<file path="src/rtl/mod_acc.sv">
// Streaming packet accumulator: per-packet sum of elements modulo MOD_M, element count and
// side data captured at sop, with a single-cycle protocol-error pulse.
module mod_acc #(
  parameter int              OP_W     = 64,
  parameter logic [OP_W-1:0] MOD_M    = {OP_W{1'b1}}
                                        - ({{(OP_W-1){1'b0}}, 1'b1} << (OP_W/2))
                                        + {{(OP_W-2){1'b0}}, 2'b10},
  parameter int              CNT_W    = 16,
  parameter bit              IN_PIPE  = 1'b1,
  parameter bit              OUT_PIPE = 1'b1,
  parameter int              SIDE_W   = 0,
  localparam int             SW       = (SIDE_W > 0) ? SIDE_W : 1
) (
  input  logic             clk,
  input  logic             s_rst_n,
  input  logic             in_avail,
  input  logic [OP_W-1:0]  in_data,
  input  logic             in_sop,
  input  logic             in_eop,
  input  logic [SW-1:0]    in_side,
  output logic             out_avail,
  output logic [OP_W-1:0]  out_data,
  output logic [CNT_W-1:0] out_cnt,
  output logic [SW-1:0]    out_side,
  output logic             err
);

  typedef struct packed {
    logic            avail;
    logic            sop;
    logic            eop;
    logic [OP_W-1:0] data;
    logic [SW-1:0]   side;
  } elem_t;

  typedef enum logic {IDLE, ACC} state_t;

  elem_t in_e, st_e;
  assign in_e = '{avail: in_avail, sop: in_sop, eop: in_eop, data: in_data, side: in_side};

  generate
    if (IN_PIPE) begin : g_in_reg
      always_ff @(posedge clk) begin
        if (!s_rst_n) st_e <= '0;
        else          st_e <= in_e;
      end
    end else begin : g_in_byp
      assign st_e = in_e;
    end
  endgenerate

  state_t            state, state_nx;
  logic [OP_W-1:0]   acc, acc_nx, sum;
  logic [OP_W:0]     c;
  logic [OP_W+1:0]   diff;
  logic [CNT_W-1:0]  cnt, cnt_nx, cnt_inc;
  logic [SW-1:0]     side, side_nx;
  logic              done, err_c;
  // Set by reset, cleared by the next sop: leftovers of a packet cut by reset drop silently.
  logic              resync, resync_nx;

  logic              res_vld;
  logic [OP_W-1:0]   res_data;
  logic [CNT_W-1:0]  res_cnt;
  logic [SW-1:0]     res_side;

  always_comb begin
    c       = {1'b0, acc} + {1'b0, st_e.data};
    diff    = {1'b0, c} - {2'b00, MOD_M};
    sum     = diff[OP_W+1] ? c[OP_W-1:0] : diff[OP_W-1:0];
    cnt_inc = (cnt == {CNT_W{1'b1}}) ? cnt : cnt + 1'b1;
  end

  always_comb begin
    state_nx  = state;
    acc_nx    = acc;
    cnt_nx    = cnt;
    side_nx   = side;
    resync_nx = resync;
    done      = 1'b0;
    err_c     = 1'b0;
    if (st_e.avail) begin
      if (st_e.sop) begin
        err_c     = (state == ACC);
        acc_nx    = st_e.data;
        cnt_nx    = CNT_W'(1);
        side_nx   = st_e.side;
        resync_nx = 1'b0;
        done      = st_e.eop;
        state_nx  = st_e.eop ? IDLE : ACC;
      end else if (state == ACC) begin
        acc_nx = sum;
        cnt_nx = cnt_inc;
        if (st_e.eop) begin
          done     = 1'b1;
          state_nx = IDLE;
        end
      end else begin
        err_c = !resync;
      end
    end
  end

  always_ff @(posedge clk) begin
    if (!s_rst_n) begin
      state    <= IDLE;
      acc      <= '0;
      cnt      <= '0;
      side     <= '0;
      resync   <= 1'b1;
      res_vld  <= 1'b0;
      res_data <= '0;
      res_cnt  <= '0;
      res_side <= '0;
    end else begin
      state   <= state_nx;
      acc     <= acc_nx;
      cnt     <= cnt_nx;
      side    <= side_nx;
      resync  <= resync_nx;
      res_vld <= done;
      if (done) begin
        res_data <= acc_nx;
        res_cnt  <= cnt_nx;
        res_side <= side_nx;
      end
    end
  end

  assign err = err_c & s_rst_n;

  generate
    if (OUT_PIPE) begin : g_out_reg
      always_ff @(posedge clk) begin
        if (!s_rst_n) begin
          out_avail <= 1'b0;
          out_data  <= '0;
          out_cnt   <= '0;
          out_side  <= '0;
        end else begin
          out_avail <= res_vld;
          if (res_vld) begin
            out_data <= res_data;
            out_cnt  <= res_cnt;
            out_side <= res_side;
          end
        end
      end
    end else begin : g_out_byp
      assign out_avail = res_vld;
      assign out_data  = res_data;
      assign out_cnt   = res_cnt;
      assign out_side  = res_side;
    end
  endgenerate

endmodule

</file>
<file path="config.mk">
export PLATFORM = ihp-sg13g2
export DESIGN_NAME = mod_acc
export DESIGN_NICKNAME = d
export VERILOG_FILES = /design/src/rtl/mod_acc.sv
export SDC_FILE = /design/constraint.sdc
export NUM_CORES = 1
export LEC_CHECK = 0
export ABC_AREA = 1
export BUFFER_PORTS_ARGS = -buffer_cell sg13g2_buf_2
export CAP_MARGIN = 10
export CORE_MARGIN = 18
export CORE_UTILIZATION = 50
export DETAILED_ROUTE_END_ITERATION = 12
export PLACE_DENSITY_LB_ADDON = 0.1
export SYNTH_ARGS = -nofsm -noshare
export SYNTH_HDL_FRONTEND = slang
export SYNTH_SLANG_ARGS = --single-unit
export TNS_END_PERCENT = 50
</file>
<file path="constraint.sdc">
create_clock -name clk -period 4.4 [get_ports clk]
set_input_delay 0.88 -clock clk [delete_from_list [all_inputs] [get_ports clk]]
set_output_delay 0.88 -clock clk [all_outputs]
set_load 0.005 [all_outputs]
</file>
After elaboration in Yosys (flattened, before gate mapping):

Cells that the tools add are included.

* flip-flop bits (word level): 315
* output and inout port bits: 83

* add/sub/neg operators: 3
* eq/ne operators: 1
* muxes and demuxes: 20
* bitwise gates (word level): 1
* reductions and logical operators: 2

Operator list (number)
* $mux W64: 4
* $sub A65 B64 Y66 const B: 1
* $add A64 B64 Y65: 1
* $mux W16: 4
* $add A16 B1 Y16 const B: 1
* $eq A16 B16 Y1 const B: 1
* $mux W1: 12
* $reduce_and A2 Y1: 1
* $and A1 B1 Y1: 1
* $logic_not A1 Y1: 1

Longest topological paths before layout:

Gate-level depths: netlist of run 1.

* word-level depth: 6
* mapped depth: 56

Least setup slack after synthesis of run 1:

OpenSTA, ideal clock, no wires.

* kind: reg2reg
* start: register acc[0]
* end: register res_data[26]
* data arrival time: 3685 ps
* required time: 4283 ps
* path slack: 598 ps
* cell stages (with the launch flop): 52
* path buffers: 2
* period minus slack after synthesis: 3802 ps
* cells stage by stage: dfrbpq_1 > buf_8 > nand2_2 > o21ai_1 > nand2_2 > nand2_2 > nand3_1 > nand2_2 > nand2_2 > nand2_2 > nand3_1 > nand2_2 > nand3_1 > nand2_2 > nand3_1 > nand2_2 > nand2_2 > nand2_2 > [... 16 more ...] > xnor2_1 > nand2_1 > nor2_2 > nand3_1 > nor3_2 > nand2_2 > nand2_2 > nand3_1 > nor3_2 > nand3_1 > buf_4 > nor3_2 > nand3_1 > nor2_2 > nor2b_1 > o21ai_1 > nand3_1 > and2_1

* cells in the longest elaborated chain, start to end: 6

Ends and longest elaborated chain
* from (decl): line 53 `logic [OP_W-1:0] acc, acc_nx, sum;`
* from (signal assigned): line 117 `acc <= acc_nx;`
* $add A64 B64 Y65 *: line 68 `c = {1'b0, acc} + {1'b0, st_e.data};`
* $sub A65 B64 Y66: line 69 `diff = {1'b0, c} - {2'b00, MOD_M};`
* $mux W64 *: line 70 `sum = diff[OP_W+1] ? c[OP_W-1:0] : diff[OP_W-1:0];`
* $mux W64 *: line 91 `end else if (state == ACC) begin`
* $mux W64 *: line 83 `if (st_e.sop) begin`
* $mux W64 *: line 82 `if (st_e.avail) begin`
* to (signal assigned): line 123 `res_data <= acc_nx;`
* to (decl): line 63 `logic [OP_W-1:0] res_data;`

Every way passes the cells marked *; elsewhere a longest branch is shown, timed or not.
A chain may end at the register's enable or synchronous reset.

Worst setup path after layout of run 1:

* start: register st_e[1] in the netlist's numbering
* end: register res_data[23]

* cells in the longest elaborated chain, start to end: 6

Ends and longest elaborated chain
* from (decl): line 38 `elem_t in_e, st_e;`
* from (signal assigned): line 45 `else st_e <= in_e;`
* $add A64 B64 Y65 *: line 68
* $sub A65 B64 Y66: line 69
* $mux W64 *: line 70
* $mux W64 *: line 91
* $mux W64 *: line 83
* $mux W64 *: line 82

Marks and branches as above.

==> impl_metrics.env, run 1 <==
export IMPL_tap_cell_count=0
export IMPL_setup_slack_ns=0.07584
export IMPL_cp_max_fo=6
export IMPL_hold_path_class="reg -> reg"
export IMPL_yosys_area_share_simple=0.2358
export IMPL_outcome="completed"
export IMPL_syn_instance_count=2472
export IMPL_ys_ff_latch=315
export IMPL_critical_path_class="reg -> reg"
export IMPL_drv_fanout=0
export IMPL_reg2reg_from="st_e[1]"
export IMPL_critPathRequiredTime_ns=4.60
export IMPL_place_congestion=0.4863
export IMPL_powerDensity_nw_per_um2=166.5
export IMPL_fp_dieArea_um2=86230
export IMPL_synthMuxAreaShare=0
export IMPL_antenna_found_initial=0
export IMPL_initial_utilization=0.5094
export IMPL_fin_area_um2=40000
export IMPL_core_area_um2=65160
export IMPL_vias=16675
export IMPL_synthXorXnorAreaFrac=0.03149
export IMPL_grt_max_degree=9
export IMPL_placed_cell_area_um2=37170
export IMPL_synth_comb_area_leader="simple AND/OR/NAND/NOR gates"
export IMPL_cts_buffers=49
export IMPL_cp_startpoint="st_e[1]"
export IMPL_cts_root_buf="buf_8"
export IMPL_slew_viol_final=0
export IMPL_netlist_area_um2=33190
export IMPL_fmax_mhz=231.3
export IMPL_h_tree_depth=3
export IMPL_clk_pin_slew_ns=0.03
export IMPL_ir_drop_v=0.003598
export IMPL_drive_gt1_frac=0.1195
export IMPL_worstMarginPinSlew_ns=0.3179
export IMPL_max_cap_violations=0
export IMPL_io_pins=153
export IMPL_place_ws_ns=0.001206
export IMPL_cts_path_max_buffers=3
export IMPL_clock_sinks=315
export IMPL_cts_tree="done"
export IMPL_grt_pass1_vias=16714
export IMPL_worst_clock_skew_ns=0.01508
export IMPL_cp_slowest_cell="dfrbpq_2"
export IMPL_final_common_cell="inv_1"
export IMPL_dr_pass1_iters=5
export IMPL_io_buffer_count=152
export IMPL_reg2reg_depth=49
export IMPL_clk_latency_ns=0.33
export IMPL_relSlewSlack=0.8732
export IMPL_antenna_cells=0
export IMPL_cp_start_kind="register"
export IMPL_tns_ns=0
export IMPL_synth_top_area_cell="dfrbpq_1"
export IMPL_top_layer_used="Metal5"
export IMPL_hold_buffers=0
export IMPL_grt_pass1_wl_um=103900
export IMPL_cp_arrival_ns=4.52
export IMPL_period_needed_ns=4.324
export IMPL_postSynthAreaPerCell_um2=13.43
export IMPL_synth_compound_area_frac=0.1794
export IMPL_grt_usage=0.09855
export IMPL_end_kind="register"
export IMPL_overflow=0
export IMPL_drc=0
export IMPL_yosysWarnings=1
export IMPL_viasPerCell=5.384
export IMPL_fin_crit_sh=0.9828
export IMPL_synth_cell_type_count=33
export IMPL_wire_per_inst_um=21.25
export IMPL_slowest_delay_ns=0.20
export IMPL_netlist_top_cells_area="dfrbpq_1 46%, a21oi_1 7.6%, o21ai_1 7.3%"
export IMPL_wl_metal2_um=36590
export IMPL_metal3_length_um=26690
export IMPL_holdPathStages=2
export IMPL_rows=67
export IMPL_finalNetCount=3168
export IMPL_path_common_cell="nand2_2"
export IMPL_ant_nets=0
export IMPL_yosys_area_top_type_share=0.4649
export IMPL_drt_iter0_markers=749
export IMPL_dp_hpwl_um=53200
export IMPL_layout_common_cells="364 x inv_1, 315 x tiehi, 313 x dfrbpq_1, 300 x nor2_1, 270 x nand2_1"
export IMPL_routed_wl_um=65800
export IMPL_die_height_um=293.7
export IMPL_synth_seq_area_share=0.4649
export IMPL_fp_dieW_um=293.7
export IMPL_syn2layout_area_growth_pct=20.51
export IMPL_hold_violations=0
export IMPL_wl_metal4_um=2496
export IMPL_worstHoldStart="res_data[10]"
export IMPL_finalSetupViolCount=0
export IMPL_power_leakage_nw=1734
export IMPL_grt_setup_unrepaired="true"
[synth_stat cells]
library cell and instances:
a21o_1 8, a22oi_1 77, buf_8 1, xor2_1 13
buf_1 115, and3_1 6, nand2b_1 40, nor4_1 3
nor2b_1 57, buf_2 2, nand2_1 302, nand2_2 71
nor2_1 313, inv_1 369, inv_4 1, nor2b_2 1
tiehi 1, nand3b_1 3, and2_1 48, o21ai_1 266
a21oi_1 279, or2_1 4, a221oi_1 5, nand2b_2 1
inv_2 2, buf_4 1, nor3_2 6, nand4_1 10
xnor2_1 59, nor2_2 8, nor3_1 20, nand3_1 65
dfrbpq_1 315
[registers in the layout, indices dropped and copies added (netlist names)]
name and count:
acc 64, cnt 16, out_avail 1, out_cnt 16, out_data 64, out_side 1, res_cnt 16, res_data 64
res_side 1, res_vld 1, resync 1, side 1, st_e 68, state 1
[timing repair]
action,CTS,global route
setup buffers,0,61
pin swaps,1,38
endpoints found under the setup margin,1,106
resized for setup,0,79
[logic make-up (layout without fill, tap and decap cells)]
kind of cell           after synthesis  count (layout)
AND/OR/NAND/NOR                    958             958
flip-flops                         315             315
buffers and inverters              491             802
other                                1             315
AO/OA/AOI/OAI                      635             635
XOR/XNOR                            72              72
[worst max-delay path: cells and delay by family (launching register included)]
family / cells / cell delay [ns]
AND/OR/NAND/NOR: 43 / 3.34
buffers and inverters: 4 / 0.38
flip-flops: 1 / 0.20
AO/OA/AOI/OAI: 1 / 0.18
XOR/XNOR: 1 / 0.08
[through the flow]
| step | power (mW) | cells | hold WS, ns | util |
|---|---|---|---|---|
| finish | 6.660 | 3097 | 0.2926 | 0.6139 |
| CTS | 6.684 | 3036 | 0.2935 | 0.6023 |
| floorplan | 4.248 | 2786 | 0.2682 | - |
| detailed placement | 4.363 | 2986 | 0.2841 | 0.5705 |
| global placement | 4.358 | 2986 | 0.2836 | 0.5705 |
| global route | 6.860 | 3097 | 0.3044 | 0.6139 |
[final cells by class]
type	instances	area, um2
tie	315	2286
timing repair buffer	380	3066
fill	3656	25160
clock buffer	50	2072
inverter	372	2047
multi-input combinational	1665	15090
sequential	315	15440
[power by group]
| part | switching [mW] | internal, mW | total, mW |
|---|---|---|---|
| Sequential | 0.0329 | 3.95 | 3.98 |
| Combinational | 0.245 | 0.118 | 0.363 |
| Clock | 0.812 | 1.50 | 2.31 |
| Total | 1.09 | 5.57 | 6.66 |
[layer usage]
layer   track usage  vias to the layer above
Metal4     0.002833                        2
Metal1            -                     9101
Metal5            0                        -
Metal3       0.1499                      330
Metal2       0.2518                     7242
[final timing paths]
path | slack [ns] | end
min reg2reg | 0.29 | out_data[10]
min | 0.29 | out_data[10]
max reg2reg | 0.08 | res_data[23]
max | 0.08 | res_data[23]
Note: power is estimated with default switching activity, not from simulation.
==> run 2, diff against run 1 <==
Settings changed: CAP_MARGIN 10 to 20, PLACE_DENSITY set to 0.67, PLACE_DENSITY_LB_ADDON 0.1 to unset, REMOVE_ABC_BUFFERS set to 1.
==> run 2 against run 1 <==
Net effect: non-clock buffer count grew 46; largest power group unchanged; total power up 0.15%; final cell count increased by 1.5%; critical endpoint is now res_data[61]; fmax is 1.6% lower; hold slack worse by 0.0058 ns; highest routed layer is now Metal4; setup slack lost 0.071 ns.
==> impl_metrics.env, run 2 (synthesized netlist as in run 1, its figures left out) <==
export IMPL_critical_path_class="reg -> reg"
export IMPL_grtUsagemetal2=0.2279
export IMPL_h_tree_depth=3
export IMPL_final_cells=3143
export IMPL_cts_tree="done"
export IMPL_largest_reg_flops=68
export IMPL_cp_arrival_ns=4.58
export IMPL_viasPerCell=5.321
export IMPL_die_height_um=293.7
export IMPL_routed_wl_um=65320
export IMPL_critPathRequiredTime_ns=4.59
export IMPL_tap_cell_count=0
export IMPL_cp_start_kind="register"
export IMPL_placed_cell_area_um2=37190
export IMPL_cts_buffers=49
export IMPL_ant_nets=0
export IMPL_dr_pass1_iters=5
export IMPL_antenna_cells=0
export IMPL_cellInternalPower_mw=5.575
export IMPL_syn2layout_area_growth_pct=21.45
export IMPL_metal4_usage=0.001640
export IMPL_cts_path_max_buffers=3
export IMPL_switching_share=0.1638
export IMPL_powerDensity_nw_per_um2=165.4
export IMPL_drv_fanout=0
export IMPL_cp_slowest_cell="dfrbpq_2"
export IMPL_io_pins=153
export IMPL_io_buffer_count=152
export IMPL_initial_utilization=0.5094
export IMPL_core_area_um2=65160
export IMPL_fill_cells=3595
export IMPL_place_congestion=0.4946
export IMPL_ir_drop_v=0.006383
export IMPL_grt_busiest_layer="Metal2"
export IMPL_dp_hpwl_um=51820
export IMPL_finalNetCount=3214
export IMPL_antenna_found_initial=0
export IMPL_pwr_share_clk=0.347
export IMPL_final_common_cell="inv_1"
export IMPL_combinationalPowerShare=0.056
export IMPL_drt_iter0_markers=867
export IMPL_layout_common_cells="364 x inv_1, 315 x tiehi, 311 x dfrbpq_1, 296 x nor2_1, 272 x nand2_1"
export IMPL_switchingPower_mw=1.093
export IMPL_metal3_usage=0.1604
export IMPL_setup_slack_ns=0.005330
export IMPL_hold_path_class="reg -> reg"
export IMPL_wire_per_inst_um=20.78
export IMPL_multiInputGateArea_um2=15080
export IMPL_largest_register="st_e"
export IMPL_grt_max_degree=9
export IMPL_max_cap_violations=0
export IMPL_grt_setup_unrepaired="true"
export IMPL_end_kind="register"
export IMPL_ff_latch_area_um2=15440
export IMPL_clk_pin_slew_ns=0.03
export IMPL_power_leakage_nw=1723
export IMPL_path_common_cell="nand2_2"
export IMPL_rows=67
export IMPL_drc=0
export IMPL_slew_viol_final=0
export IMPL_total_power_mw=6.670
export IMPL_cp_max_fo=3
export IMPL_outcome="completed"
export IMPL_finalSetupViolCount=0
export IMPL_overflow=0
export IMPL_worstMarginPinSlew_ns=0.3139
export IMPL_fp_dieW_um=293.7
export IMPL_drive_gt1_frac=0.1168
export IMPL_clock_sinks=315
export IMPL_relSlewSlack=0.8748
export IMPL_period_needed_ns=4.395
export IMPL_vias=16723
export IMPL_fin_crit_sh=0.9988
export IMPL_fp_dieArea_um2=86230
export IMPL_hold_violations=0
export IMPL_place_ws_ns=-0.06848
export IMPL_dp_cells=2988
export IMPL_fin_area_um2=40310
export IMPL_clk_latency_ns=0.31
export IMPL_slowest_delay_ns=0.20
export IMPL_power_share_sequential=0.597
export IMPL_grt_pass1_wl_um=101900
export IMPL_worst_clock_skew_ns=0.009812
export IMPL_fmax_mhz=227.5
export IMPL_cts_root_buf="buf_8"
export IMPL_grt_pass1_vias=16808
export IMPL_grt_usage=0.09588
[run 2: cell types whose count changed in the layout (fill, tap and decap cells not counted), moves of 2 or more]
cell	change
a21oi_1	+3
a21oi_2	-3
buf_1	+48
dfrbpq_1	-2
dfrbpq_2	+2
nand2_1	+2
nand2_2	-2
nand2b_1	+2
nand2b_2	-2
nor2_1	-4
nor2_2	+4
[run 2: per-stage QoR]
step / setup TNS [ns] / util / hold WS, ns
after floorplan: 0 / - / 0.2679
after global placement: 0 / 0.5708 / 0.2792
after detailed placement: -0.1249 / 0.5708 / 0.2793
after CTS: 0 / 0.6028 / 0.2830
after global routing: -15.94 / 0.6187 / 0.2948
final: 0 / 0.6187 / 0.2867
[run 2: final cells by class]
class / count / area share
multi-input cells: 1665 / 0.3740
inverters: 372 / 0.05077
tie cells: 315 / 0.05671
clock buffers: 50 / 0.05140
flip-flops and latches: 315 / 0.3830
repair buffers: 426 / 0.08412
[run 2: timing repair]
item / in CTS / in global routing
gates resized for setup: 2 / 74
endpoints found under the setup margin: 2 / 101
hold buffers: 0 / 0
setup buffers: 1 / 124
pin swaps: 3 / 51
[run 2: metal layers]
layer	routed length, um	vias to the layer above
Metal1	-	9176
Metal2	34150	7222
Metal3	29100	325
Metal4	2062	0
Metal5	0	-
[run 2: final timing paths]
kind                 from            to  slack, ns  depth (start not counted)
max                acc[0]  res_data[61]      0.005                         58
min          res_data[46]  out_data[46]       0.29                          2
max reg2reg        acc[0]  res_data[61]      0.005                         58
min reg2reg  res_data[46]  out_data[46]       0.29                          2
[run 2: worst max-delay path, delay by kind of cell (launching register included)]
kind | cells | cell delay, ns
AOI/OAI and AO/OA | 6 | 0.57
buffers and inverters | 15 | 1.03
DFF | 1 | 0.20
and+or+nand+nor | 37 | 2.47
[run 2: power by group through the flow]
stage	Combinational (mW)	Sequential, mW	Clock [mW]
finish	0.372	3.98	2.31
global route	0.423	3.99	2.45
CTS	0.346	3.98	2.35
detailed placement	0.344	4.02	0
global placement	0.341	4.01	0
floorplan	0.220	4.01	0
==> run 3, diff against run 2 <==
Settings changed: REMOVE_ABC_BUFFERS 1 to unset.
==> run 3 against run 2 <==
Net effect: clock skew increased by 0.0096 ns; non-clock buffer count down 18; sequential share of layout area grew 0.058 points; final cell count shrank 0.57%; hold slack worse by 0.00063 ns; clock-buffer cell count stayed put; combinational power about the same; wire length up 2.4%; largest cell class unchanged; largest power group unchanged.
==> impl_metrics.env, run 3 (synthesized netlist as in run 1, its figures left out) <==
export IMPL_grt_pass1_vias=16545
export IMPL_ant_nets=0
export IMPL_total_power_mw=6.683
export IMPL_worstMarginPinSlew_ns=0.4295
export IMPL_power_share_sequential=0.596
export IMPL_place_congestion=0.4937
export IMPL_outcome="completed"
export IMPL_core_area_um2=65160
export IMPL_drv_fanout=0
export IMPL_setup_slack_ns=0.08188
export IMPL_final_common_cell="inv_1"
export IMPL_drc=0
export IMPL_cp_slowest_cell="dfrbpq_2"
export IMPL_initial_utilization=0.5094
export IMPL_grt_setup_unrepaired="true"
export IMPL_worst_clock_skew_ns=0.01941
export IMPL_h_tree_depth=3
export IMPL_slowest_delay_ns=0.19
export IMPL_finalNetCount=3196
export IMPL_largest_register="st_e"
export IMPL_io_pins=153
export IMPL_fmax_mhz=231.6
export IMPL_fp_dieW_um=293.7
export IMPL_layout_common_cells="363 x inv_1, 315 x tiehi, 312 x dfrbpq_1, 297 x nor2_1"
export IMPL_powerDensity_nw_per_um2=166.1
export IMPL_period_needed_ns=4.318
export IMPL_antenna_cells=0
export IMPL_switching_share=0.1658
export IMPL_dp_cells=2982
export IMPL_drive_gt1_frac=0.1222
export IMPL_hold_buffers=0
export IMPL_dr_pass1_iters=5
export IMPL_combinationalPowerShare=0.056
export IMPL_end_kind="register"
export IMPL_hold_violations=0
export IMPL_cts_tree="done"
export IMPL_fin_crit_sh=0.9814
export IMPL_final_cells=3125
export IMPL_clock_sinks=315
export IMPL_fin_area_um2=40250
export IMPL_hold_path_class="reg -> reg"
export IMPL_cp_start_kind="register"
export IMPL_largest_reg_flops=68
export IMPL_clk_latency_ns=0.33
export IMPL_grt_usage=0.09817
export IMPL_overflow=0
export IMPL_whs_ns=0.2861
export IMPL_critPathRequiredTime_ns=4.60
export IMPL_relSlewSlack=0.8287
export IMPL_cts_path_max_buffers=3
export IMPL_path_common_cell="nand2_2"
export IMPL_antenna_found_initial=0
export IMPL_fp_dieArea_um2=86230
export IMPL_grt_pass1_wl_um=103300
export IMPL_cp_top_family="simple AND/OR/NAND/NOR gates"
export IMPL_die_height_um=293.7
export IMPL_wire_per_inst_um=21.41
export IMPL_cts_root_buf="buf_8"
export IMPL_clk_pin_slew_ns=0.03
export IMPL_routed_wl_um=66920
export IMPL_switchingPower_mw=1.108
export IMPL_dp_hpwl_um=53280
export IMPL_syn2layout_area_growth_pct=21.25
export IMPL_viasPerCell=5.415
export IMPL_grt_max_degree=9
export IMPL_ir_drop_v=0.006662
export IMPL_pwr_share_clk=0.348
export IMPL_cp_arrival_ns=4.52
export IMPL_placed_cell_area_um2=37140
export IMPL_drt_iter0_markers=843
export IMPL_cp_max_fo=3
export IMPL_cellInternalPower_mw=5.573
export IMPL_tap_cell_count=0
export IMPL_io_buffer_count=152
export IMPL_vias=16922
export IMPL_critical_path_class="reg -> reg"
export IMPL_cts_buffers=49
export IMPL_max_cap_violations=0
export IMPL_finalSetupViolCount=0
export IMPL_path_buf_inv=20
export IMPL_power_leakage_nw=1734
export IMPL_rows=67
export IMPL_place_ws_ns=0.01355
export IMPL_slew_viol_final=0
[run 3: changes by cell type in the layout (fill, tap and decap cells not counted), sizes merged]
cell and delta:
buf -18
[run 3: area by class of cell]
cell class | instances | area, um2
repair buffers | 408 | 3293
inverters | 372 | 2048
flip-flops and latches | 315 | 15440
clock buffers | 50 | 2072
multi-input cells | 1665 | 15110
tie cells | 315 | 2286
fillers | 3584 | 24910
[run 3: path summary, 6_finish.rpt]
path,slack (ns),cells past startpoint,startpoint,to
worst max-delay path,0.08,56,acc[0],res_data[54]
worst min-delay path,0.29,2,res_data[31],out_data[31]
worst max register to register,0.08,56,acc[0],res_data[54]
worst min register to register,0.29,2,res_data[31],out_data[31]
[run 3: routing by layer]
| metal | vias up | wire length, um | GRT usage | share of wire |
|---|---|---|---|---|
| Metal2 | 7373 | 37120 | 0.2512 | 0.55 |
| Metal3 | 388 | 27130 | 0.1502 | 0.41 |
| Metal1 | 9159 | - | - | - |
| Metal5 | - | 27 | 0 | 0.00040 |
| Metal4 | 2 | 2640 | 0.001392 | 0.039 |
[run 3: worst register-to-register path: cells and delay by family, from the launching register on]
| kind | cells | stage delay, ns |
|---|---|---|
| simple gates | 32 | 2.05 |
| flops | 1 | 0.19 |
| compound gates | 2 | 0.27 |
| buf+inv | 20 | 1.40 |
| xor+xnor | 2 | 0.26 |
[run 3: what timing repair did]
| action | 4_1_cts | 5_1_grt |
|---|---|---|
| endpoints found under the setup margin | 5 | 106 |
| setup buffers | 2 | 91 |
| pin swaps | 2 | 58 |
| resized for setup | 0 | 90 |
[run 3: through the flow]
stage / utilization / setup TNS [ns]
floorplan: - / 0
global placement: 0.5701 / 0
detailed placement: 0.5701 / 0
CTS: 0.6021 / 0
global route: 0.6177 / -9.525
finish: 0.6177 / 0
[run 3: power by group through the flow]
stage / registers (mW) / clock network, mW / logic (mW)
3_5_place_dp: 4.02 / 0 / 0.346
3_3_place_gp: 4.01 / 0 / 0.343
2_1_floorplan: 4.00 / 0 / 0.247
6_report: 3.98 / 2.33 / 0.372
5_1_grt: 3.99 / 2.45 / 0.421
4_1_cts: 3.98 / 2.35 / 0.348
